This run uses the IHP SG13G2 PDK with a modified .lib file. The gates' delay, capacitance and power values were changed, so the results differ from those of the original IHP SG13G2. The other PDK files (.lef, .gds, wire RC) are unchanged.

==> config.mk <==
export PLATFORM = ihp-sg13g2
export DESIGN_NAME = udp_rx_header_strip_32
export DESIGN_NICKNAME = d
export VERILOG_FILES = /design/src/rtl/udp_rx_header_strip_32.sv
export SDC_FILE = /design/constraint.sdc
export NUM_CORES = 1
export LEC_CHECK = 0
export ABC_AREA = 0
export BUFFER_PORTS_ARGS = -buffer_cell sg13g2_buf_2
export CAP_MARGIN = 20
export CORE_MARGIN = 20
export CORE_UTILIZATION = 30
export CTS_CLUSTER_DIAMETER = 200
export DETAILED_ROUTE_END_ITERATION = 6
export GPL_TIMING_DRIVEN = 0
export LIB_FILES = /design/modified/sg13g2_stdcell_typ_1p20V_25C.lib
export SETUP_SLACK_MARGIN = 0.2
export SYNTH_ARGS = -nofsm -noshare
export SYNTH_HDL_FRONTEND = slang
export SYNTH_SLANG_ARGS = --single-unit
==> constraint.sdc <==
create_clock -name clk -period 1.25 [get_ports clk]
set_clock_uncertainty 0.15 [all_clocks]
set_input_delay 0.0625 -clock clk [delete_from_list [all_inputs] [get_ports clk]]
set_output_delay 0.0625 -clock clk [all_outputs]
set_load 0.05 [all_outputs]
==> src/rtl/udp_rx_header_strip_32.sv <==
// UDP receive header stripper, 32-bit datapath.
// Parses a 7-word IPv4+UDP header (no IP options), checks version/IHL,
// protocol, destination port and UDP length, publishes the header fields
// and forwards the UDP payload with zero latency.
//
// Handshake: a word moves across a side on any rising edge where that
// side's valid and ready are both high; valid never waits for ready and
// data is only meaningful while valid is high.
module udp_rx_header_strip_32 #(
    parameter logic [15:0] LOCAL_PORT = 16'd0
) (
    input  logic        clk,
    input  logic        rst,
    input  logic        in_valid,
    input  logic [31:0] in_data,
    input  logic        in_sop,
    output logic        in_ready,
    output logic        out_valid,
    output logic [31:0] out_data,
    output logic        out_sop,
    output logic        out_eop,
    output logic [2:0]  out_bytes,
    input  logic        out_ready,
    output logic        hdr_valid,
    output logic [31:0] hdr_src_ip,
    output logic [31:0] hdr_dst_ip,
    output logic [15:0] hdr_src_port,
    output logic [15:0] hdr_dst_port,
    output logic [15:0] hdr_payload_len,
    output logic        pkt_drop,
    output logic        pkt_abort,
    output logic [15:0] pkt_ok_cnt,
    output logic [15:0] pkt_drop_cnt,
    output logic [1:0]  o_dbg_state
);

    typedef enum logic [1:0] {
        S_IDLE    = 2'd0,
        S_HDR     = 2'd1,
        S_PAYLOAD = 2'd2
    } state_t;

    state_t      r_state;
    state_t      w_state_nxt;
    logic [2:0]  r_idx;
    logic [14:0] r_rem;
    logic        r_first;
    logic [2:0]  r_last_bytes;
    logic [31:0] r_sh_src_ip;
    logic [31:0] r_sh_dst_ip;
    logic [31:0] r_sh_ports;
    logic        r_hdr_valid;
    logic        r_pkt_drop;
    logic        r_pkt_abort;
    logic [31:0] r_hdr_src_ip;
    logic [31:0] r_hdr_dst_ip;
    logic [15:0] r_hdr_src_port;
    logic [15:0] r_hdr_dst_port;
    logic [15:0] r_hdr_payload_len;
    logic [15:0] r_ok_cnt;
    logic [15:0] r_drop_cnt;

    logic        w_in_ready;
    logic        w_out_valid;
    logic        w_drop;
    logic        w_abort;
    logic        w_hdr_ok;
    logic        w_ok;
    logic        w_ld_idx1;
    logic        w_idx_inc;
    logic        w_pay_xfer;
    logic        w_fail;

    // Per-word header checks, evaluated on the word currently presented.
    logic        w_w0_ok;
    logic        w_proto_ok;
    logic        w_port_ok;
    logic        w_len_ok;
    logic [15:0] w_plen;
    logic [14:0] w_rem_load;
    logic [2:0]  w_last_bytes;

    assign w_w0_ok      = (in_data[31:24] == 8'h45);
    assign w_proto_ok   = (in_data[23:16] == 8'd17);
    assign w_port_ok    = (LOCAL_PORT == 16'd0) || (in_data[15:0] == LOCAL_PORT);
    assign w_len_ok     = (in_data[31:16] >= 16'd8);
    assign w_plen       = in_data[31:16] - 16'd8;
    // ceil(payload_len / 4) and bytes in the last word (1..4).
    assign w_rem_load   = {1'b0, w_plen[15:2]} + {14'd0, (w_plen[1:0] != 2'b00)};
    assign w_last_bytes = (w_plen[1:0] == 2'b00) ? 3'd4 : {1'b0, w_plen[1:0]};

    // State register.
    always_ff @(posedge clk) begin
        if (rst) r_state <= S_IDLE;
        else     r_state <= w_state_nxt;
    end

    // Next-state decode and handshake/control strobes.
    always_comb begin
        w_state_nxt = r_state;
        w_in_ready  = 1'b1;
        w_out_valid = 1'b0;
        w_drop      = 1'b0;
        w_abort     = 1'b0;
        w_hdr_ok    = 1'b0;
        w_ok        = 1'b0;
        w_ld_idx1   = 1'b0;
        w_idx_inc   = 1'b0;
        w_pay_xfer  = 1'b0;
        w_fail      = 1'b0;
        case (r_state)
            S_IDLE: begin
                if (in_valid && in_sop) begin
                    if (w_w0_ok) begin
                        w_ld_idx1   = 1'b1;
                        w_state_nxt = S_HDR;
                    end else begin
                        w_drop = 1'b1;
                    end
                end
            end
            S_HDR: begin
                if (in_valid && in_sop) begin
                    // New packet starts before the header finished.
                    w_drop = 1'b1;
                    if (w_w0_ok) w_ld_idx1   = 1'b1;
                    else         w_state_nxt = S_IDLE;
                end else if (in_valid) begin
                    w_idx_inc = 1'b1;
                    case (r_idx)
                        3'd2:    w_fail = !w_proto_ok;
                        3'd5:    w_fail = !w_port_ok;
                        3'd6:    w_fail = !w_len_ok;
                        default: w_fail = 1'b0;
                    endcase
                    if (w_fail) begin
                        w_drop      = 1'b1;
                        w_state_nxt = S_IDLE;
                    end else if (r_idx == 3'd6) begin
                        w_hdr_ok = 1'b1;
                        if (w_plen == 16'd0) begin
                            w_ok        = 1'b1;
                            w_state_nxt = S_IDLE;
                        end else begin
                            w_state_nxt = S_PAYLOAD;
                        end
                    end
                end
            end
            S_PAYLOAD: begin
                if (in_valid && in_sop) begin
                    // Truncated payload: swallow the sop word as the next header.
                    w_abort = 1'b1;
                    if (w_w0_ok) begin
                        w_ld_idx1   = 1'b1;
                        w_state_nxt = S_HDR;
                    end else begin
                        w_state_nxt = S_IDLE;
                    end
                end else begin
                    w_in_ready  = out_ready;
                    w_out_valid = in_valid;
                    if (in_valid && out_ready) begin
                        w_pay_xfer = 1'b1;
                        if (r_rem == 15'd1) begin
                            w_ok        = 1'b1;
                            w_state_nxt = S_IDLE;
                        end
                    end
                end
            end
            default: w_state_nxt = S_IDLE;
        endcase
    end

    // Header word index: 1 after a sop word, cleared whenever HDR is left.
    always_ff @(posedge clk) begin
        if (rst)                       r_idx <= 3'd0;
        else if (w_ld_idx1)            r_idx <= 3'd1;
        else if (w_state_nxt != S_HDR) r_idx <= 3'd0;
        else if (w_idx_inc)            r_idx <= r_idx + 3'd1;
    end

    // Shadow copies of header fields; published only once all checks pass.
    always_ff @(posedge clk) begin
        if (rst) begin
            r_sh_src_ip <= 32'd0;
            r_sh_dst_ip <= 32'd0;
            r_sh_ports  <= 32'd0;
        end else if (w_idx_inc) begin
            if (r_idx == 3'd3) r_sh_src_ip <= in_data;
            if (r_idx == 3'd4) r_sh_dst_ip <= in_data;
            if (r_idx == 3'd5) r_sh_ports  <= in_data;
        end
    end

    // Payload tracking: remaining words, first-word flag, last-word byte count.
    always_ff @(posedge clk) begin
        if (rst) begin
            r_rem        <= 15'd0;
            r_first      <= 1'b0;
            r_last_bytes <= 3'd4;
        end else if (w_hdr_ok) begin
            r_rem        <= w_rem_load;
            r_first      <= 1'b1;
            r_last_bytes <= w_last_bytes;
        end else if (w_pay_xfer) begin
            r_rem   <= r_rem - 15'd1;
            r_first <= 1'b0;
        end
    end

    // Published header fields and one-cycle status pulses.
    always_ff @(posedge clk) begin
        if (rst) begin
            r_hdr_valid       <= 1'b0;
            r_pkt_drop        <= 1'b0;
            r_pkt_abort       <= 1'b0;
            r_hdr_src_ip      <= 32'd0;
            r_hdr_dst_ip      <= 32'd0;
            r_hdr_src_port    <= 16'd0;
            r_hdr_dst_port    <= 16'd0;
            r_hdr_payload_len <= 16'd0;
        end else begin
            r_hdr_valid <= w_hdr_ok;
            r_pkt_drop  <= w_drop;
            r_pkt_abort <= w_abort;
            if (w_hdr_ok) begin
                r_hdr_src_ip      <= r_sh_src_ip;
                r_hdr_dst_ip      <= r_sh_dst_ip;
                r_hdr_src_port    <= r_sh_ports[31:16];
                r_hdr_dst_port    <= r_sh_ports[15:0];
                r_hdr_payload_len <= w_plen;
            end
        end
    end

    // Wrapping packet counters; drop/abort and ok are mutually exclusive.
    always_ff @(posedge clk) begin
        if (rst) begin
            r_ok_cnt   <= 16'd0;
            r_drop_cnt <= 16'd0;
        end else begin
            if (w_ok)              r_ok_cnt   <= r_ok_cnt + 16'd1;
            if (w_drop || w_abort) r_drop_cnt <= r_drop_cnt + 16'd1;
        end
    end

    assign in_ready        = w_in_ready;
    assign out_valid       = w_out_valid;
    assign out_data        = in_data;
    assign out_sop         = w_out_valid && r_first;
    assign out_eop         = w_out_valid && (r_rem == 15'd1);
    assign out_bytes       = (r_rem == 15'd1) ? r_last_bytes : 3'd4;
    assign hdr_valid       = r_hdr_valid;
    assign hdr_src_ip      = r_hdr_src_ip;
    assign hdr_dst_ip      = r_hdr_dst_ip;
    assign hdr_src_port    = r_hdr_src_port;
    assign hdr_dst_port    = r_hdr_dst_port;
    assign hdr_payload_len = r_hdr_payload_len;
    assign pkt_drop        = r_pkt_drop;
    assign pkt_abort       = r_pkt_abort;
    assign pkt_ok_cnt      = r_ok_cnt;
    assign pkt_drop_cnt    = r_drop_cnt;
    assign o_dbg_state     = r_state;

endmodule

==> ihp-sg13g2_excerpts/config.mk <==
# From ihp-sg13g2/config.mk (excerpt)
# A value set with ?= is a default, which the design's own settings replace.
export DONT_USE_CELLS += \
sg13g2_lgcp_1 \
sg13g2_sighold \
sg13g2_slgcp_1 \
sg13g2_dfrbp_2
export CORE_MARGIN ?= 17.5
export PLACE_DENSITY ?= 0.65
export MIN_ROUTING_LAYER    ?= Metal2
export MAX_ROUTING_LAYER    ?= Metal5
==> ihp-sg13g2_excerpts/tech.lef <==
# From ihp-sg13g2/lef/sg13g2_tech.lef (excerpt)
LAYER Metal1
  TYPE ROUTING ;
  DIRECTION HORIZONTAL ;
  PITCH 0.42 ;
  WIDTH 0.16 ;
END Metal1
LAYER Metal2
  TYPE ROUTING ;
  DIRECTION VERTICAL ;
  PITCH 0.48 ;
  WIDTH 0.20 ;
END Metal2
LAYER Metal3
  TYPE ROUTING ;
  DIRECTION HORIZONTAL ;
  PITCH 0.42 ;
  WIDTH 0.20 ;
END Metal3
LAYER Metal4
  TYPE ROUTING ;
  DIRECTION VERTICAL ;
  PITCH 0.48 ;
  WIDTH 0.20 ;
END Metal4
LAYER Metal5
  TYPE ROUTING ;
  DIRECTION HORIZONTAL ;
  PITCH 0.42 ;
  WIDTH 0.20 ;
END Metal5
# From ihp-sg13g2/lef/sg13g2_stdcell.lef (excerpt)
SITE CoreSite
  CLASS CORE ;
  SIZE 0.48 BY 3.78 ;
END CoreSite
==> ihp-sg13g2_excerpts/setRC.tcl <==
# From ihp-sg13g2/setRC.tcl (excerpt)
# kohm/um and pF/um, for estimates until the routed wires are extracted.
set_layer_rc -layer Metal2 -resistance 2.53519E-03 -capacitance 1.69121E-04
set_layer_rc -layer Metal3 -resistance 1.54329E-03 -capacitance 1.82832E-04
set_layer_rc -layer Metal4 -resistance 6.31424E-04 -capacitance 1.66454E-04
set_layer_rc -layer Metal5 -resistance 6.84051E-04 -capacitance 8.57431E-05
set_wire_rc -signal -resistance 2.07259E-03 -capacitance 1.73072E-04
set_wire_rc -clock -resistance 2.48603E-03 -capacitance 1.44812E-04
==> ihp-sg13g2_excerpts/modified/cells.lib <==
/* modified .lib: these are not the original PDK's values */
/* Excerpt of the modified library that the flow read. It holds, for a selection of cell families,
   the type with the most total area after synthesis (run 1). It also covers part of the worst setup
   path after synthesis (run 1). Delay tables are given for some arcs of that path, cut to the rows
   and columns near its slews and loads. The other tables are samples, cut to their first index
   points. Everything else is left out. */
/* /design/modified/sg13g2_stdcell_typ_1p20V_25C.lib (modified) */
library (sg13g2_stdcell_typ_1p20V_25C) {
  delay_model : table_lookup;
  capacitive_load_unit (1,pf);
  leakage_power_unit : "1pW";
  time_unit : "1ns";
  voltage_unit : "1V";
  nom_voltage : 1.2;
  power_lut_template (POWER_7x7ds1) {
    variable_1 : input_transition_time;
    variable_2 : total_output_net_capacitance;
  }
  lu_table_template (TIMING_DELAY_7x7ds1) {
    variable_1 : input_net_transition;
    variable_2 : total_output_net_capacitance;
  }
  power_lut_template (passive_POWER_7x1ds1) {
    variable_1 : input_transition_time;
  }
  cell (sg13g2_a21oi_1) {
    area : 9.072;
    cell_leakage_power : 113.332;
    pin (Y) {
      direction : "output";
      function : "!((A1*A2)+B1)";
      max_capacitance : 0.3;
      timing () {
        related_pin : "A2";
        timing_sense : negative_unate;
        timing_type : combinational;
        cell_rise (TIMING_DELAY_7x7ds1) {
          index_1 ("0.0186, 0.0966");
          index_2 ("0.001, 0.0234, 0.039");
          values ( \
            "0.0450553, 0.15289, 0.226974", \
            "0.0681621, 0.180102, 0.254302" \
          );
        }
      }
      internal_power () {
        related_pin : "B1";
        rise_power (POWER_7x7ds1) {
          index_1 ("0.0186, 0.0966, 0.174");
          index_2 ("0.001, 0.0234");
          values ( \
            "0.00178587, 0.00214219", \
            "0.00173854, 0.00194401", \
            "0.00186117, 0.00188305" \
          );
        }
      }
    }
    pin (A1) {
      direction : "input";
      capacitance : 0.00379754;
    }
    pin (A2) {
      direction : "input";
      capacitance : 0.00384236;
    }
    pin (B1) {
      direction : "input";
      capacitance : 0.00362665;
    }
  }
  cell (sg13g2_and2_1) {
    area : 9.072;
    cell_leakage_power : 169.26;
    pin (X) {
      direction : "output";
      function : "(A*B)";
      max_capacitance : 0.3;
    }
    pin (A) {
      direction : "input";
      capacitance : 0.00244086;
    }
    pin (B) {
      direction : "input";
      capacitance : 0.00243468;
    }
  }
  cell (sg13g2_and3_1) {
    area : 12.7008;
    pin (X) {
      direction : "output";
      function : "(A*B*C)";
      max_capacitance : 0.3;
      timing () {
        related_pin : "C";
        timing_sense : positive_unate;
        timing_type : combinational;
        cell_rise (TIMING_DELAY_7x7ds1) {
          index_1 ("0.0186, 0.0966, 0.174");
          index_2 ("0.001, 0.0234, 0.039");
          values ( \
            "0.0823728, 0.142659, 0.177944", \
            "0.1056, 0.166409, 0.201615", \
            "0.122223, 0.184198, 0.219606" \
          );
        }
      }
    }
    pin (A) {
      direction : "input";
      capacitance : 0.00243429;
    }
    pin (B) {
      direction : "input";
      capacitance : 0.00241383;
    }
    pin (C) {
      direction : "input";
      capacitance : 0.00242158;
    }
  }
  cell (sg13g2_buf_1) {
    area : 7.2576;
    cell_leakage_power : 112.523;
    pin (X) {
      direction : "output";
      function : "A";
      max_capacitance : 0.3;
      timing () {
        related_pin : "A";
        timing_sense : positive_unate;
        timing_type : combinational;
        cell_rise (TIMING_DELAY_7x7ds1) {
          index_1 ("0.0186, 0.0966");
          index_2 ("0.001, 0.0234, 0.039");
          values ( \
            "0.0248504, 0.0576575, 0.0794455", \
            "0.0414872, 0.074614, 0.0964375" \
          );
        }
      }
    }
    pin (A) {
      direction : "input";
      capacitance : 0.00264817;
    }
  }
  cell (sg13g2_dfrbpq_1) {
    area : 48.9888;
    cell_leakage_power : 576.883;
    pin (Q) {
      direction : "output";
      function : "IQ";
      max_capacitance : 0.3;
      timing () {
        related_pin : "CLK";
        timing_sense : non_unate;
        timing_type : rising_edge;
        cell_rise (TIMING_DELAY_7x7ds1) {
          index_1 ("0.0186, 0.0966");
          index_2 ("0.039, 0.0648, 0.108");
          values ( \
            "0.132436, 0.168371, 0.228142", \
            "0.151567, 0.187323, 0.247134" \
          );
        }
      }
    }
    pin (CLK) {
      direction : "input";
      capacitance : 0.00268659;
      internal_power () {
        rise_power (passive_POWER_7x1ds1) {
          index_1 ("0.0186, 0.0966, 0.174");
          values ( \
            "0.0141399, 0.0136454, 0.0136792" \
          );
        }
      }
    }
    pin (D) {
      direction : "input";
      capacitance : 0.00137703;
    }
    pin (RESET_B) {
      direction : "input";
      capacitance : 0.00493406;
    }
    ff (IQ,IQN) {
      clear : "RESET_B'";
      clocked_on : "CLK";
      next_state : "D";
    }
  }
  cell (sg13g2_inv_1) {
    area : 5.4432;
    cell_leakage_power : 103.955;
    pin (Y) {
      direction : "output";
      function : "!(A)";
      max_capacitance : 0.3;
      timing () {
        related_pin : "A";
        timing_sense : negative_unate;
        timing_type : combinational;
        cell_rise (TIMING_DELAY_7x7ds1) {
          index_1 ("0.0186, 0.0966");
          index_2 ("0.001, 0.0234");
          values ( \
            "0.0143953, 0.0594278", \
            "0.0278834, 0.0891653" \
          );
        }
      }
    }
    pin (A) {
      direction : "input";
      capacitance : 0.00240866;
    }
  }
  cell (sg13g2_mux2_1) {
    area : 18.144;
    cell_leakage_power : 211.852;
    pin (X) {
      direction : "output";
      function : "(!S*A0)+(S*A1)";
      max_capacitance : 0.3;
      timing () {
        related_pin : "A0";
        timing_sense : positive_unate;
        timing_type : combinational;
        cell_rise (TIMING_DELAY_7x7ds1) {
          index_1 ("0.0186, 0.0966, 0.174");
          index_2 ("0.001, 0.0234, 0.039");
          values ( \
            "0.0692086, 0.131073, 0.169959", \
            "0.100319, 0.162475, 0.201445", \
            "0.121489, 0.184428, 0.223523" \
          );
        }
      }
    }
    pin (A0) {
      direction : "input";
      capacitance : 0.00300299;
    }
    pin (A1) {
      direction : "input";
      capacitance : 0.00311538;
    }
    pin (S) {
      direction : "input";
      capacitance : 0.00545433;
    }
  }
  cell (sg13g2_nand2_1) {
    area : 7.2576;
    cell_leakage_power : 81.2456;
    pin (Y) {
      direction : "output";
      function : "!(A*B)";
      max_capacitance : 0.3;
      internal_power () {
        related_pin : "B";
        rise_power (POWER_7x7ds1) {
          index_1 ("0.0186, 0.0966");
          index_2 ("0.001, 0.0234, 0.039");
          values ( \
            "0.00220587, 0.00237271, 0.0023448", \
            "0.00203336, 0.00221878, 0.00222465" \
          );
        }
      }
    }
    pin (A) {
      direction : "input";
      capacitance : 0.00320338;
    }
    pin (B) {
      direction : "input";
      capacitance : 0.00330571;
    }
  }
  cell (sg13g2_nand3_1) {
    area : 9.072;
    pin (Y) {
      direction : "output";
      function : "!(A*B*C)";
      max_capacitance : 0.3;
      timing () {
        related_pin : "C";
        timing_sense : negative_unate;
        timing_type : combinational;
        cell_fall (TIMING_DELAY_7x7ds1) {
          index_1 ("0.0186, 0.0966");
          index_2 ("0.001, 0.0234");
          values ( \
            "0.052579, 0.177112", \
            "0.0762615, 0.205862" \
          );
        }
      }
    }
    pin (A) {
      direction : "input";
      capacitance : 0.00319654;
    }
    pin (B) {
      direction : "input";
      capacitance : 0.00334053;
    }
    pin (C) {
      direction : "input";
      capacitance : 0.00330688;
    }
  }
  cell (sg13g2_nor2_1) {
    area : 7.2576;
    cell_leakage_power : 94.5328;
    pin (Y) {
      direction : "output";
      function : "!(A+B)";
      max_capacitance : 0.3;
      timing () {
        related_pin : "A";
        timing_sense : negative_unate;
        timing_type : combinational;
        cell_rise (TIMING_DELAY_7x7ds1) {
          index_1 ("0.0186, 0.0966, 0.174");
          index_2 ("0.001, 0.0234");
          values ( \
            "0.0226519, 0.0933752", \
            "0.0354297, 0.110182", \
            "0.0423727, 0.124846" \
          );
        }
      }
    }
    pin (A) {
      direction : "input";
      capacitance : 0.00389207;
    }
    pin (B) {
      direction : "input";
      capacitance : 0.0037364;
    }
  }
  cell (sg13g2_o21ai_1) {
    area : 9.072;
    cell_leakage_power : 169.698;
    pin (Y) {
      direction : "output";
      function : "!((A1+A2)*B1)";
      max_capacitance : 0.3;
      timing () {
        related_pin : "A1";
        timing_sense : negative_unate;
        timing_type : combinational;
        cell_rise (TIMING_DELAY_7x7ds1) {
          index_1 ("0.0186, 0.0966");
          index_2 ("0.001, 0.0234");
          values ( \
            "0.0521364, 0.174429", \
            "0.0743717, 0.199705" \
          );
        }
      }
    }
    pin (A1) {
      direction : "input";
      capacitance : 0.00286582;
    }
    pin (A2) {
      direction : "input";
      capacitance : 0.00283951;
    }
    pin (B1) {
      direction : "input";
      capacitance : 0.00272819;
    }
  }
  cell (sg13g2_or3_1) {
    area : 12.7008;
    cell_leakage_power : 140.211;
    pin (X) {
      direction : "output";
      function : "(A+B+C)";
      max_capacitance : 0.3;
    }
    pin (A) {
      direction : "input";
      capacitance : 0.0022051;
    }
    pin (B) {
      direction : "input";
      capacitance : 0.00214849;
    }
    pin (C) {
      direction : "input";
      capacitance : 0.00204262;
    }
  }
  cell (sg13g2_or4_1) {
    area : 14.5152;
    pin (X) {
      direction : "output";
      function : "(A+B+C+D)";
      max_capacitance : 0.3;
      timing () {
        related_pin : "C";
        timing_sense : positive_unate;
        timing_type : combinational;
        cell_fall (TIMING_DELAY_7x7ds1) {
          index_1 ("0.0186, 0.0966");
          index_2 ("0.001, 0.0234, 0.039");
          values ( \
            "0.129666, 0.197244, 0.229844", \
            "0.149655, 0.217732, 0.250199" \
          );
        }
      }
    }
    pin (A) {
      direction : "input";
      capacitance : 0.00219967;
    }
    pin (B) {
      direction : "input";
      capacitance : 0.00212258;
    }
    pin (C) {
      direction : "input";
      capacitance : 0.00209473;
    }
    pin (D) {
      direction : "input";
      capacitance : 0.00202495;
    }
  }
  cell (sg13g2_tiehi) {
    area : 7.2576;
    cell_leakage_power : 73.7439;
    pin (L_HI) {
      direction : "output";
      function : "1";
    }
  }
  cell (sg13g2_xnor2_1) {
    area : 14.5152;
    cell_leakage_power : 299.941;
    pin (Y) {
      direction : "output";
      function : "!(A^B)";
      max_capacitance : 0.3;
      timing () {
        related_pin : "A";
        timing_sense : non_unate;
        timing_type : combinational;
        cell_rise (TIMING_DELAY_7x7ds1) {
          index_1 ("0.0186, 0.0966, 0.174");
          index_2 ("0.001, 0.0234, 0.039");
          values ( \
            "0.0369893, 0.126762, 0.187916", \
            "0.0557177, 0.148636, 0.210038", \
            "0.0673521, 0.16753, 0.229461" \
          );
        }
      }
    }
    pin (A) {
      direction : "input";
      capacitance : 0.00573423;
    }
    pin (B) {
      direction : "input";
      capacitance : 0.00519008;
    }
  }
}
The following results are with the modified .lib, not the original.
Word-level counts from Yosys, hierarchy flattened
Index checks and enable logic that the tools add are counted.
- register bits after elaboration: 267
- bits of input ports: 37
- output and inout port bits: 188
- muxes and demuxes: 61
- $lt $le $gt $ge: 1
- add/sub/neg operators: 6
- equal/unequal tests: 11
- reduce and logical (&&, ||, !) cells: 18
- operator list (operator ; count):
    $mux W1 ; 42
    $add A16 B1 Y16 const B ; 2
    $mux W15 ; 2
    $mux W2 ; 11
    $ge A16 B4 Y1 const B ; 1
    $logic_not A16 Y1 ; 1
    $sub A16 B4 Y16 const B ; 1
    $add A14 B1 Y15 ; 1
    $eq A15 B1 Y1 const B ; 1
    $sub A15 B1 Y15 const B ; 1
    $eq A3 B3 Y1 const B ; 3
    $eq A8 B5 Y1 const B ; 1
    $eq A8 B7 Y1 const B ; 1
    $eq A3 B2 Y1 const B ; 2
    $mux W3 ; 2
    $pmux W1 S2 ; 3
    $pmux W2 S3 ; 1
    $reduce_and A2 Y1 ; 3
    $reduce_or A3 Y1 ; 2
    $logic_and A1 B1 Y1 ; 4
    $logic_not A2 Y1 ; 2
    $reduce_bool A2 Y1 ; 2
    $add A3 B1 Y3 const B ; 1
    $reduce_bool A3 Y1 ; 1
    5 further kinds ; 6

Longest topological paths before layout
Gate-level depths: netlist (run 1).
- depth in word-level cells: 13
- depth in mapped cells: 10

Worst setup path after synthesis (run 1)
OpenSTA, ideal clock, no wires.
- path type: register to register
- start point: register r_ok_cnt[2], in the netlist pkt_ok_cnt[2]
- end point: register r_ok_cnt[13], in the netlist pkt_ok_cnt[13]
- data arrival time: 942 ps
- clock period less this slack: 1152 ps
- path buffers: 2
- path slack: 98 ps
- setup time: 61 ps
- cell stages (with the launch flop): 9
- cells stage by stage: dfrbpq_1 > and4_1 > buf_1 > and4_1 > and3_1 > buf_1 > nand3_1 > or4_1 > a21oi_1
- word-level cells in the longest chain between the ends: 1
- ends and longest elaborated chain (element ; RTL line ; RTL):
    start, declared ; 60 ; logic [15:0] r_ok_cnt;
    start signal, assigned ; 244 ; if (w_ok) r_ok_cnt <= r_ok_cnt + 16'd1;
    $add A16 B1 Y16 ; 244 ;
Every way passes these cells.
A chain may end at the register's enable or synchronous reset.

Worst setup path after layout (run 1)
- start point: register r_ok_cnt[1], in the netlist pkt_ok_cnt[1]
- end point: register r_ok_cnt[14], in the netlist pkt_ok_cnt[14]
Same word-level chain as after synthesis.

Cells and area after synthesis (run 1), for the excerpt's cell types
- cells by type (library cell ; count ; total area (um2)):
    dfrbpq_1 ; 265 ; 12982.0
    nand2_1 ; 410 ; 2975.6
    a21oi_1 ; 231 ; 2095.6
    buf_1 ; 145 ; 1052.4
    nor2_1 ; 59 ; 428.2
    o21ai_1 ; 45 ; 408.2
    xnor2_1 ; 20 ; 290.3
    or3_1 ; 22 ; 279.4
    and2_1 ; 22 ; 199.6
    nand3_1 ; 14 ; 127.0
    mux2_1 ; 6 ; 108.9
    inv_1 ; 13 ; 70.8
    or4_1 ; 4 ; 58.1
    and3_1 ; 3 ; 38.1
    tiehi ; 1 ; 7.3
    types not in the excerpt (17) ; 137 ; 1476.8
    total ; 1397 ; 22598.2

Worst setup path after synthesis (run 1), arc by arc
OpenSTA, ideal clock, no wires.
- path type: register to register
- launch clock arrival: 0.0000 ns
- arc by arc (library cell ; pins ; edges ; slew at the input (ns) ; fanout ; output load (pF) ; cell delay (ns) ; output arrival (ns)):
    dfrbpq_1 ; CLK -> Q ; rise -> rise ; 0.0000 ; 7 ; 0.0678 ; 0.1679 ; 0.1679
    and4_1 ; B -> X ; rise -> rise ; 0.1404 ; 1 ; 0.0027 ; 0.1414 ; 0.3093
    buf_1 ; A -> X ; rise -> rise ; 0.0316 ; 4 ; 0.0128 ; 0.0449 ; 0.3542
    and4_1 ; D -> X ; rise -> rise ; 0.0309 ; 3 ; 0.0094 ; 0.1400 ; 0.4942
    and3_1 ; C -> X ; rise -> rise ; 0.0518 ; 1 ; 0.0027 ; 0.0968 ; 0.5910
    buf_1 ; A -> X ; rise -> rise ; 0.0270 ; 5 ; 0.0171 ; 0.0502 ; 0.6412
    nand3_1 ; C -> Y ; rise -> fall ; 0.0393 ; 3 ; 0.0070 ; 0.0923 ; 0.7336
    or4_1 ; C -> X ; fall -> fall ; 0.0904 ; 1 ; 0.0038 ; 0.1565 ; 0.8901
    a21oi_1 ; A2 -> Y ; fall -> rise ; 0.0349 ; 1 ; 0.0014 ; 0.0517 ; 0.9418
- data arrival time: 0.9418 ns
- required time: 1.0394 ns
- path slack: 0.0976 ns

The following results are with the modified .lib, not the original.
==> out/qor.yml, run 1 <==
status:
  outcome: "finished clean"
floorplanning:
  dieArea_mm2: 0.09889
  die_w_um: 314.5
  start_util_pct: 30.72
  die-height_um: 314.5
  taps: 0
  core_mm2: 0.07356
  num_io_pins: 225
  num_rows: 71
synth:
  synth_top_area_share_pct: 57.45
  syn_area_mm2: 0.02260
  netlist.top_cell.by_area: "dfrbpq_1"
  yosysSeqAreaShare_pct: 57.45
  synthCells: 1397
  ys_ff_latch: 265
  ys_warn_count: 1
  synthDistinctLibCells: 32
  synth_area_leaders: "dfrbpq_1 57%, nand2_1 13%, a21oi_1 9.3%"
  syn_area_per_cell_um2: 16.18
clocking:
  clockBufferDepth: 3
  numCtsBuffers: 43
  htree_levels: 3
  root_buffer: "buf_8"
  clkLatencyLatePin_ps: 150
  cts_tree: "done"
  clock_sinks: 265
  clk_pin_slew_worst_paths_ps: 10
routing:
  route.metal4.wl_um: 2448
  wl_per_cell_um: 30.38
  drc: 0
  metal2Wirelength_um: 32630
  drt_pre_antenna_iters: 5
  vias: 11740
  drt_wl_total_um: 64820
  dr.max_layer_used: "Metal5"
  first_iter_violations: 584
  routed_via_density: 5.501
  drt.antenna.violating_nets: 0
  metal3_length_um: 29690
worst_setup_path:
  cp.required_ps: 1190
  crit_path_max_incr_delay_ps: 140
  crit_fanout: 6
  critical-path-top-delay-family: "simple AND/OR/NAND/NOR gates"
  ff2ff_path_depth: 8
  startpoint: "pkt_ok_cnt[1]"
  path_class: "reg -> reg"
  endpoint_kind: "flop"
  crit_path_start_kind: "flop"
  path_buf_inv: 2
  rrSetupSlack_ps: 200
  crit_chain: "and4_1 -> buf_2 -> and4_1 -> and3_1 -> buf_2 -> nand4_1 -> or3_1 -> a21oi_1"
  rr_endpoint: "pkt_ok_cnt[14]"
  r2r-start: "pkt_ok_cnt[1]"
  path_depth: 8
  cp.arrival_ps: 990
  critPathSlowestCell: "or3_1"
global_routing:
  antenna_found_initial: 0
  grt_max_degree: 9
  grt-ovfl-total: 0
  grt_pass1_vias: 11730
  grt_pass1_wl_um: 92230
  gr-usage-all-layers_pct: 8.275
cells_and_area:
  finalNetCount: 2165
  final_cell_mix: "391 x nand2_1, 265 x tiehi, 259 x dfrbpq_1"
  drive_above_1_share_pct: 17.81
  antenna_cells: 0
  mostFrequentLayoutCell: "nand2_1"
  nFillCells: 4477
  syn_to_final_growth_pct: 38.10
  final_cell_count_no_fill: 2134
timing:
  period_minus_slack_ps: 1051
  whs_ps: 4.944
  rsz0062_at_grt: "true"
  fin_setup_tns_ps: 0
  finalSetupViolCount: 0
  drv_fanout: 0
  timing.fmax_mhz: 951.7
  relSlewSlack_pct: 91.49
  worst_pin_slew_ps: 213.4
  hold_viol: 0
  finalCritPeriodShare_pct: 84.06
  slew_violations: 0
power_and_ir_drop:
  power_density_mw_per_mm2: 741.3
  vdd_drop_max_mv: 18.46
  cellLeakagePower_nw: 3505
  power_mw: 23.13
placed_design:
  place.gp.congestion: 0.5330
  dpl.hpwl_um: 50290
  port_buffers: 208
  placed_cells: 1958
min_path:
  hp-start: "hdr_payload_len[15]"
  hold_class: "reg -> reg"
  worst_hold_path.endpoint: "hdr_payload_len[15]"
  whs_path_depth: 2
run:
  cap_violations: 0
-- tightest hold or removal path: cells and delay by family, from the launching register on --
kind / cells / cell delay (ps)
flops: 1 / 90
simple gates: 2 / 50
-- sequential cells by signal, indices dropped and copies added (netlist names) --
name	count
pkt_drop_cnt	16
hdr_src_ip	32
hdr_dst_ip	32
r_sh_dst_ip	32
pkt_ok_cnt	16
hdr_valid	1
r_rem	15
pkt_drop	1
hdr_payload_len	16
o_dbg_state	2
r_sh_ports	32
r_first	1
pkt_abort	1
r_idx	3
r_last_bytes	1
r_sh_src_ip	32
hdr_src_port	16
hdr_dst_port	16
-- how the worst max path moves through the flow --
stage	endpoint	slack [ps]
4_1_cts	pkt_ok_cnt[10]	200
2_1_floorplan	pkt_drop_cnt[15]	160
3_5_place_dp	hdr_payload_len[13]	-310
5_1_grt	pkt_ok_cnt[8]	160
3_3_place_gp	hdr_payload_len[13]	-100
6_report	pkt_ok_cnt[14]	200
-- synth_stat cells --
cell type,n
a21o_1,2
a21oi_1,231
a221oi_1,5
a22oi_1,4
and2_1,22
and3_1,3
and4_1,6
buf_1,145
buf_16,1
buf_2,1
buf_4,3
dfrbpq_1,265
inv_1,13
mux2_1,6
nand2_1,410
nand2_2,1
nand2b_1,10
nand3_1,14
nand3b_1,3
nand4_1,13
nor2_1,59
nor2b_1,21
nor3_1,42
nor4_1,10
nor4_2,2
o21ai_1,45
or2_1,8
or3_1,22
or4_1,4
tiehi,1
xnor2_1,20
xor2_1,5
-- report_power, final --
part / internal, mW / switching, mW / total, mW
combinational: 0.219 / 0.539 / 0.758
clock: 4.80 / 2.80 / 7.60
sequential: 14.8 / 0.00329 / 14.8
total: 19.8 / 3.34 / 23.1
-- layer usage --
metal | vias up | GRT usage [%]
Metal5 | - | 0
Metal4 | 6 | 0.1165
Metal3 | 332 | 13.77
Metal2 | 5380 | 19.81
Metal1 | 6021 | -
-- kinds of logic (layout without fill, tap and decap cells) --
group                     Yosys count  in the layout  share of synthesized area [%]
muxes                               6              6                         0.4817
buffers and inverters             163            636                          5.403
other                               1            265                        0.03212
DFF                               265            265                          57.45
AOI/OAI and AO/OA                 287            287                          11.71
xor gates and xnor gates           25             25                          1.606
and+or+nand+nor                   650            650                          23.32
-- area by class of cell --
class                           instances  area, um^2  area share [%]
Tie cell                              265        1923           6.163
Clock inverter                          1       18.14         0.05814
Buffer                                150        1285           4.116
Timing Repair Buffer                  422        4278           13.71
Clock buffer                           50        2034           6.517
Sequential cell                       265       12990           41.63
Inverter                               13       72.58          0.2326
Multi-Input combinational cell        968        8604           27.57
-- metrics by stage --
stage / util [%] / area [um^2] / worst slack, ps
floorplan: - / 24540 / 162.4
global placement: 35.93 / 26430 / -98.19
detailed placement: 36.81 / 27070 / -308.3
CTS: 41.50 / 30530 / 200.0
global route: 42.43 / 31210 / 158.0
finish: 42.43 / 31210 / 199.2
-- what timing repair did --
item,in CTS,in global routing
setup endpoints to repair,244,182
hold buffers,56,0
setup buffers,21,48
resized for setup,69,60
pin swaps,24,35
endpoints found under the hold margin,102,0
Power figures use the tool's default switching activity.
==> run 2, diff against run 1 <==
ABC_AREA = 1   (was 0)
clock period = 1 ns   (was 1.25 ns; I/O delays follow)
The following results are with the modified .lib, not the original.
==> out/qor.yml, run 2 <==
status:
  outcome: "finished, violations left"
  violations: "setup timing"
min_path:
  hold_class: "reg -> reg"
power_and_ir_drop:
  vdd_drop_max_mv: 17.06  # -7.5%
  cellLeakagePower_nw: 3345  # -4.6%
  power_density_mw_per_mm2: 796.4  # +7.4%
  internal-power_mw: 24.96  # +26%
  switching_share_pct: 14.96  # +0.52 points
  power_mw: 29.35  # +27%
  clockPowerShare_pct: 32.8  # about the same
  p_comb_share_pct: 4.3  # +1.0 points
  seqPwrFrac_pct: 62.9  # -1.0 points
  p_sw_mw: 4.392  # +31%
worst_setup_path:
  endpoint_kind: "flop"
  crit_fanout: 3  # -3
  path_common_cell: "buf_1"
  cp.required_ps: 940  # -250 ps
  crit_path_start_kind: "flop"
  path_class: "reg -> reg"
  cp.arrival_ps: 1190  # +200 ps
  critPathSlowestCell: "dfrbpq_2"
  path_buf_inv: 18  # +16
  crit_path_max_incr_delay_ps: 90  # -50 ps
  critical-path-top-delay-family: "buffers and inverters"
global_routing:
  antenna_found_initial: 0  # unchanged
  grt-ovfl-total: 0  # unchanged
  grt_pass1_wl_um: 97370  # +5.6%
  grt_max_degree: 9  # unchanged
  gr-usage-all-layers_pct: 8.741  # +0.47 points
  grt_pass1_vias: 12290  # +4.8%
clocking:
  clkLatencyLatePin_ps: 150  # about the same
  clk_pin_slew_worst_paths_ps: 10  # about the same
  clockBufferDepth: 3  # unchanged
  root_buffer: "buf_8"
  htree_levels: 3  # unchanged
  numCtsBuffers: 43  # unchanged
  clock_sinks: 265  # unchanged
  cts_tree: "done"
placed_design:
  placed_area_mm2: 0.02717  # +0.37%
  dpl.hpwl_um: 47970  # -4.6%
  pre_cts_ws_ps: -545.1  # -236.7 ps
  placed_cells: 2009  # +2.6%
  port_buffers: 214  # +2.9%
  place.gp.congestion: 0.5490  # +3.0%
timing:
  period_minus_slack_ps: 1245  # +194.6 ps
  drv_fanout: 0  # unchanged
  timing.fmax_mhz: 803.0  # -16%
  finalSetupViolCount: 165  # +165
  hold_viol: 0  # unchanged
  relSlewSlack_pct: 90.02  # -1.5 points
  setup_ws_ps: -245.4  # -444.6 ps
  worst_pin_slew_ps: 250.2  # +36.74 ps
  slew_violations: 0  # unchanged
  finalCritPeriodShare_pct: 124.5  # +40 points
  rsz0062_at_grt: "true"
cells_and_area:
  final_core_util_pct: 49.32  # +6.9 points
  syn_to_final_growth_pct: 62.31
  register_area_mm2: 0.01302  # +0.18%
  finalNetCount: 2369  # +9.4%
  multi_input_area_mm2: 0.008764  # +1.9%
  mostFrequentLayoutCell: "buf_2"
  final_cell_mix: "269 x buf_2, 265 x tiehi, 248 x nor2_1"
  nFillCells: 4113  # -8.1%
  final_cell_count_no_fill: 2338  # +9.6%
  antenna_cells: 0  # unchanged
  drive_above_1_share_pct: 35.33  # +18 points
  final_area_mm2: 0.03685  # +18%
synth:
  synth_xor_xnor_area_share_pct: 2.174  # +0.57 points
  synth_comb_area_leader: "simple AND/OR/NAND/NOR gates"
  synthDistinctLibCells: 30  # -6.3%
  synthTopCellsByCount: "340 x nor2_1, 265 x dfrbpq_1, 200 x inv_1"
  synth-main-ff-cell: "dfrbpq_1"
  synth_top_area_share_pct: 57.18  # -0.27 points
  netlist.top_cell.by_area: "dfrbpq_1"
  synth-simple-area-share_pct: 24.83  # +1.5 points
  synth.most_common_cell: "nor2_1"
  yosysSeqAreaShare_pct: 57.18  # -0.27 points
  synth_compound_area_share_pct: 6.352  # -5.4 points
  ys_ff_latch: 265  # unchanged
  syn_area_per_cell_um2: 15.50  # -4.2%
  synthCells: 1465  # +4.9%
  syn_area_mm2: 0.02271  # +0.47%
  synth_area_leaders: "dfrbpq_1 57%, nor2_1 11%, nor3_1 6.6%"
  ys_warn_count: 1  # unchanged
  synth.area.mux_share_pct: 0  # -0.48 points
routing:
  drc: 0  # unchanged
  metal3_length_um: 29690  # about the same
  metal2Wirelength_um: 36620  # +12%
  routed_via_density: 5.360  # -2.6%
  drt_pre_antenna_iters: 4  # -1
  wl_per_cell_um: 30.49  # +0.39%
  first_iter_violations: 864  # +48%
  drt.antenna.violating_nets: 0  # unchanged
  vias: 12530  # +6.7%
  route.metal4.wl_um: 4982  # +100%
  drt_wl_total_um: 71300  # +10%
floorplanning:
  start_util_pct: 30.39  # -0.34 points
  num_io_pins: 225  # unchanged
  taps: 0  # unchanged
  num_rows: 72  # +1.4%
  core_mm2: 0.07472  # +1.6%
  die_w_um: 315.1  # +0.21%
  die-height_um: 315.1  # +0.21%
  dieArea_mm2: 0.09929  # +0.41%
run:
  cap_violations: 0  # unchanged
-- run 2: changes by cell type in the layout (fill, tap and decap cells not counted), moves of 58 or more --
cell / before / now
nand2_1: 391 / 21
a21oi_1: 225 / 11
nor2_1: 56 / 248
inv_1: 12 / 175
nor2_2: 3 / 100
nor3_1: 36 / 124
nand2_2: 20 / 100
buf_8: 25 / 90
buf_16: 43 / 107
o21ai_1: 45 / 103
-- run 2: cell families (layout without fill, tap and decap cells) --
kind of cell / Yosys count / in the layout
xor gates and xnor gates: 34 / 34
other: 1 / 265
buffers and inverters: 319 / 928
AOI/OAI and AO/OA: 152 / 152
and+or+nand+nor: 694 / 694
DFF: 265 / 265
-- run 2: final cells by class --
cell class / instances / area share, %
plain buffers: 110 / 5.066
clock buffers: 50 / 5.519
clock inverters: 1 / 0.04923
inverters: 209 / 3.579
multi-input cells: 880 / 23.78
flip-flops and latches: 265 / 35.32
tie cells: 265 / 5.219
repair buffers: 558 / 21.47
-- run 2: stage by stage --
step / hold WS, ps / TNS (ps)
after floorplan: -39.65 / -20.54
after global placement: -1.119 / -30730
after detailed placement: 0.1098 / -56720
after CTS: -97.80 / -3426
after global routing: 9.214 / -19990
final: 1.410 / -11600
-- run 2: worst reg2reg max path: stages (launching register included) --
cell and delay [ps]:
dfrbpq_2 90, nor2_2 30, inv_2 20, nor4_2 70, a21oi_2 60, buf_1 40, buf_1 30, buf_1 30
buf_1 40, buf_1 30, buf_1 30, buf_1 30, buf_1 30, buf_1 30, buf_1 30, buf_2 30
buf_2 40, buf_1 30, buf_1 30, buf_2 40, nor3_2 60, buf_1 40, nor2_1 20, nor2_1 50
inv_2 50, a21oi_2 40
-- run 2: worst paths after layout --
| path | cells past startpoint | slack, ps | startpoint | to |
|---|---|---|---|---|
| setup / recovery | 25 | -250 | r_idx[2] | r_idx[2] |
| hold / removal | 2 | 1 | r_sh_src_ip[5] | r_sh_src_ip[5] |
| setup reg to reg | 25 | -250 | r_idx[2] | r_idx[2] |
| hold reg to reg | 2 | 1 | r_sh_src_ip[5] | r_sh_src_ip[5] |
-- run 2: power groups by stage --
stage               combinational [mW]  sequential (mW)  clock, mW
global placement                 0.743             18.5          0
detailed placement               0.791             18.5          0
finish                            1.27             18.5       9.61
floorplan                        0.452             18.5          0
global route                      1.35             18.5       10.0
CTS                               1.08             18.5       9.62
-- run 2: layer usage --
metal	track usage, %	vias up	part of all wire (%)
Metal3	13.49	572	42
Metal1	-	6257	-
Metal4	0.7311	4	7.0
Metal2	21.64	5698	51
Metal5	0	-	0.0028
-- run 2: what timing repair did --
action | CTS | global route
endpoints found under the setup margin | 265 | 271
hold endpoints to repair | 109 | 4
hold buffers | 47 | 2
pin swaps | 77 | 77
resized for setup | 495 | 219
setup buffers | 160 | 69
==> run 3, diff against run 2 <==
PLACE_DENSITY_LB_ADDON = 0.25   (was default)
SETUP_SLACK_MARGIN = default   (was 0.2)
The following results are with the modified .lib, not the original.
==> out/qor.yml, run 3 (synthesized netlist as in run 2, its figures left out) <==
worst_setup_path:
  critical-path-top-delay-family: "buffers and inverters"
  path_class: "in -> reg"
  rr_endpoint: "hdr_dst_ip[1]"
  crit_fanout: 8  # +5
  critPathSlowestCell: "nand4_1"
  rrSetupSlack_ps: 40  # +290 ps
  ff2ff_path_depth: 15  # -40%
  cp.arrival_ps: 900  # -290 ps
  path_buf_inv: 7  # -11
  r2r-start: "r_idx[2]"
  cp.required_ps: 940  # about the same
  crit_path_start_kind: "input pin"
  endpoint_kind: "flop"
  crit_path_max_incr_delay_ps: 150  # +60 ps
  crit_chain: "buf_2 -> buf_1 -> buf_2 -> inv_1 -> nor3_1 -> nand4_1 -> nor4_2 -> nor2_2 -> buf_4 -> inv_4 -> buf_4 -> nor2_1 -> a21oi_1 -> nor2_1"
timing:
  slew_violations: 0  # unchanged
  hold_viol: 0  # unchanged
  worst_pin_slew_ps: 240.1  # -10.03 ps
  relSlewSlack_pct: 90.42  # +0.40 points
  finalCritPeriodShare_pct: 96.69  # -28 points
  period_minus_slack_ps: 966.9  # -278.5 ps
  drv_fanout: 0  # unchanged
  setup_ws_ps: 33.12  # +278.5 ps
  finalSetupViolCount: 0  # -100%
  timing.fmax_mhz: 1034  # +29%
  rsz0062_at_grt: "true"
cells_and_area:
  finalNetCount: 2196  # -7.3%
  final_core_util_pct: 42.54  # -6.8 points
  syn_to_final_growth_pct: 40.00
  mostFrequentLayoutCell: "nor2_1"
  final_cell_mix: "318 x nor2_1, 265 x tiehi, 253 x dfrbpq_1"
  final_area_mm2: 0.03179  # -14%
  antenna_cells: 0  # unchanged
  nFillCells: 4719  # +15%
  drive_above_1_share_pct: 23.83  # -11 points
routing:
  first_iter_violations: 493  # -43%
  drc: 0  # unchanged
  vias: 11130  # -11%
  drt.antenna.violating_nets: 0  # unchanged
  routed_via_density: 5.140  # -4.1%
  drt_wl_total_um: 62070  # -13%
  wl_per_cell_um: 28.67  # -6.0%
  drt_pre_antenna_iters: 4  # unchanged
placed_design:
  place.gp.congestion: 0.5354  # -2.5%
  port_buffers: 214  # unchanged
  dpl.hpwl_um: 47450  # -1.1%
  placed_area_mm2: 0.02711  # -0.24%
  pre_cts_ws_ps: -484.8  # +60.29 ps
clocking:
  clockBufferDepth: 3  # unchanged
  numCtsBuffers: 43  # unchanged
  clk_pin_slew_worst_paths_ps: 10  # about the same
  clock_sinks: 265  # unchanged
  root_buffer: "buf_8"
  clkLatencyLatePin_ps: 150  # about the same
  htree_levels: 3  # unchanged
  cts_tree: "done"
power_and_ir_drop:
  clockPowerShare_pct: 32.8  # about the same
  p_sw_mw: 4.223  # -3.9%
  vdd_drop_max_mv: 17.97  # +5.3%
  switching_share_pct: 14.54  # -0.42 points
  cellLeakagePower_nw: 3549  # +6.1%
  internal-power_mw: 24.81  # -0.59%
  seqPwrFrac_pct: 63.6  # +0.7 points
  power_mw: 29.03  # -1.1%
  power_density_mw_per_mm2: 913.4  # +15%
  p_comb_share_pct: 3.6  # -0.7 points
run:
  cap_violations: 0  # unchanged
floorplanning:
  dieArea_mm2: 0.09929  # unchanged
  taps: 0  # unchanged
  die_w_um: 315.1  # unchanged
  num_rows: 72  # unchanged
  die-height_um: 315.1  # unchanged
  num_io_pins: 225  # unchanged
  core_mm2: 0.07472  # unchanged
  start_util_pct: 30.39  # unchanged
global_routing:
  antenna_found_initial: 0  # unchanged
  grt_pass1_wl_um: 88730  # -8.9%
  grt_pass1_vias: 11570  # -5.9%
  grt-ovfl-total: 0  # unchanged
  gr-usage-all-layers_pct: 7.968  # -0.77 points
  grt_max_degree: 9  # unchanged
min_path:
  hold_class: "reg -> reg"
  hp-start: "r_sh_src_ip[24]"
  worst_hold_path.endpoint: "r_sh_src_ip[24]"
  whs_path_depth: 2  # unchanged
status:
  outcome: "finished clean"
[run 3: changes by cell type in the layout (fill, tap and decap cells not counted), sizes merged]
cell / delta
dlygate4sd3: +6
buf: -179
[run 3: area by class of cell]
| class | instances | area, um^2 | share of cell area (%) |
|---|---|---|---|
| clock inverter | 1 | 18.14 | 0.05708 |
| buffer | 109 | 1214 | 3.819 |
| inverter | 209 | 1205 | 3.790 |
| clock buffer | 50 | 2036 | 6.404 |
| timing repair buffer | 386 | 4393 | 13.82 |
| tie | 265 | 1923 | 6.051 |
| multi-input combinational | 880 | 7994 | 25.15 |
| sequential | 265 | 13000 | 40.91 |
[run 3: timing repair]
action | in CTS | in global routing
endpoints found under the hold margin | 113 | 0
gates resized for setup | 116 | 118
setup buffers | 25 | 26
pin swaps | 15 | 29
hold buffers | 55 | 0
endpoints found under the setup margin | 247 | 209
[run 3: metal layers]
metal	track usage, %	wire length (um)	vias up
Metal1	-	-	5913
Metal2	19.76	33440	5012
Metal3	12.73	27230	199
Metal4	0.08601	1388	4
Metal5	0	9	-
[run 3: how the worst max path moves through the flow]
stage                               from            endpoint  slack, ps  depth (start not counted)
after floorplan           o_dbg_state[1]       pkt_ok_cnt[8]        -20                         11
after global placement       in_data[23]     hdr_dst_port[4]       -210                         14
final                        in_data[19]      pkt_ok_cnt[12]         30                         14
after global routing            r_idx[2]    hdr_dst_port[14]        -50                         15
after detailed placement     in_data[25]     hdr_dst_port[4]       -480                         18
after CTS                 o_dbg_state[0]  hdr_payload_len[0]          1                         14
[run 3: per-stage QoR]
| step | TNS [ps] | cells | hold WS [ps] |
|---|---|---|---|
| 2_1_floorplan | -80.13 | 1729 | -39.65 |
| 3_3_place_gp | -26710 | 1943 | -1.436 |
| 3_5_place_dp | -51710 | 2009 | -0.9611 |
| 4_1_cts | 0 | 2140 | 1.316 |
| 5_1_grt | -1464 | 2165 | 6.647 |
| 6_report | 0 | 2165 | 0.2798 |
[run 3: worst min-delay path, stage by stage (launching register included)]
cell	delay, ps
dfrbpq_1	80
nor2_1	30
nor3_1	20
[run 3: power by group through the flow]
stage / clock (mW) / combinational, mW / sequential (mW)
2_1_floorplan: 0 / 0.452 / 18.5
3_3_place_gp: 0 / 0.752 / 18.5
3_5_place_dp: 0 / 0.795 / 18.5
4_1_cts: 9.66 / 0.965 / 18.5
5_1_grt: 10.1 / 1.12 / 18.5
6_report: 9.53 / 1.03 / 18.5
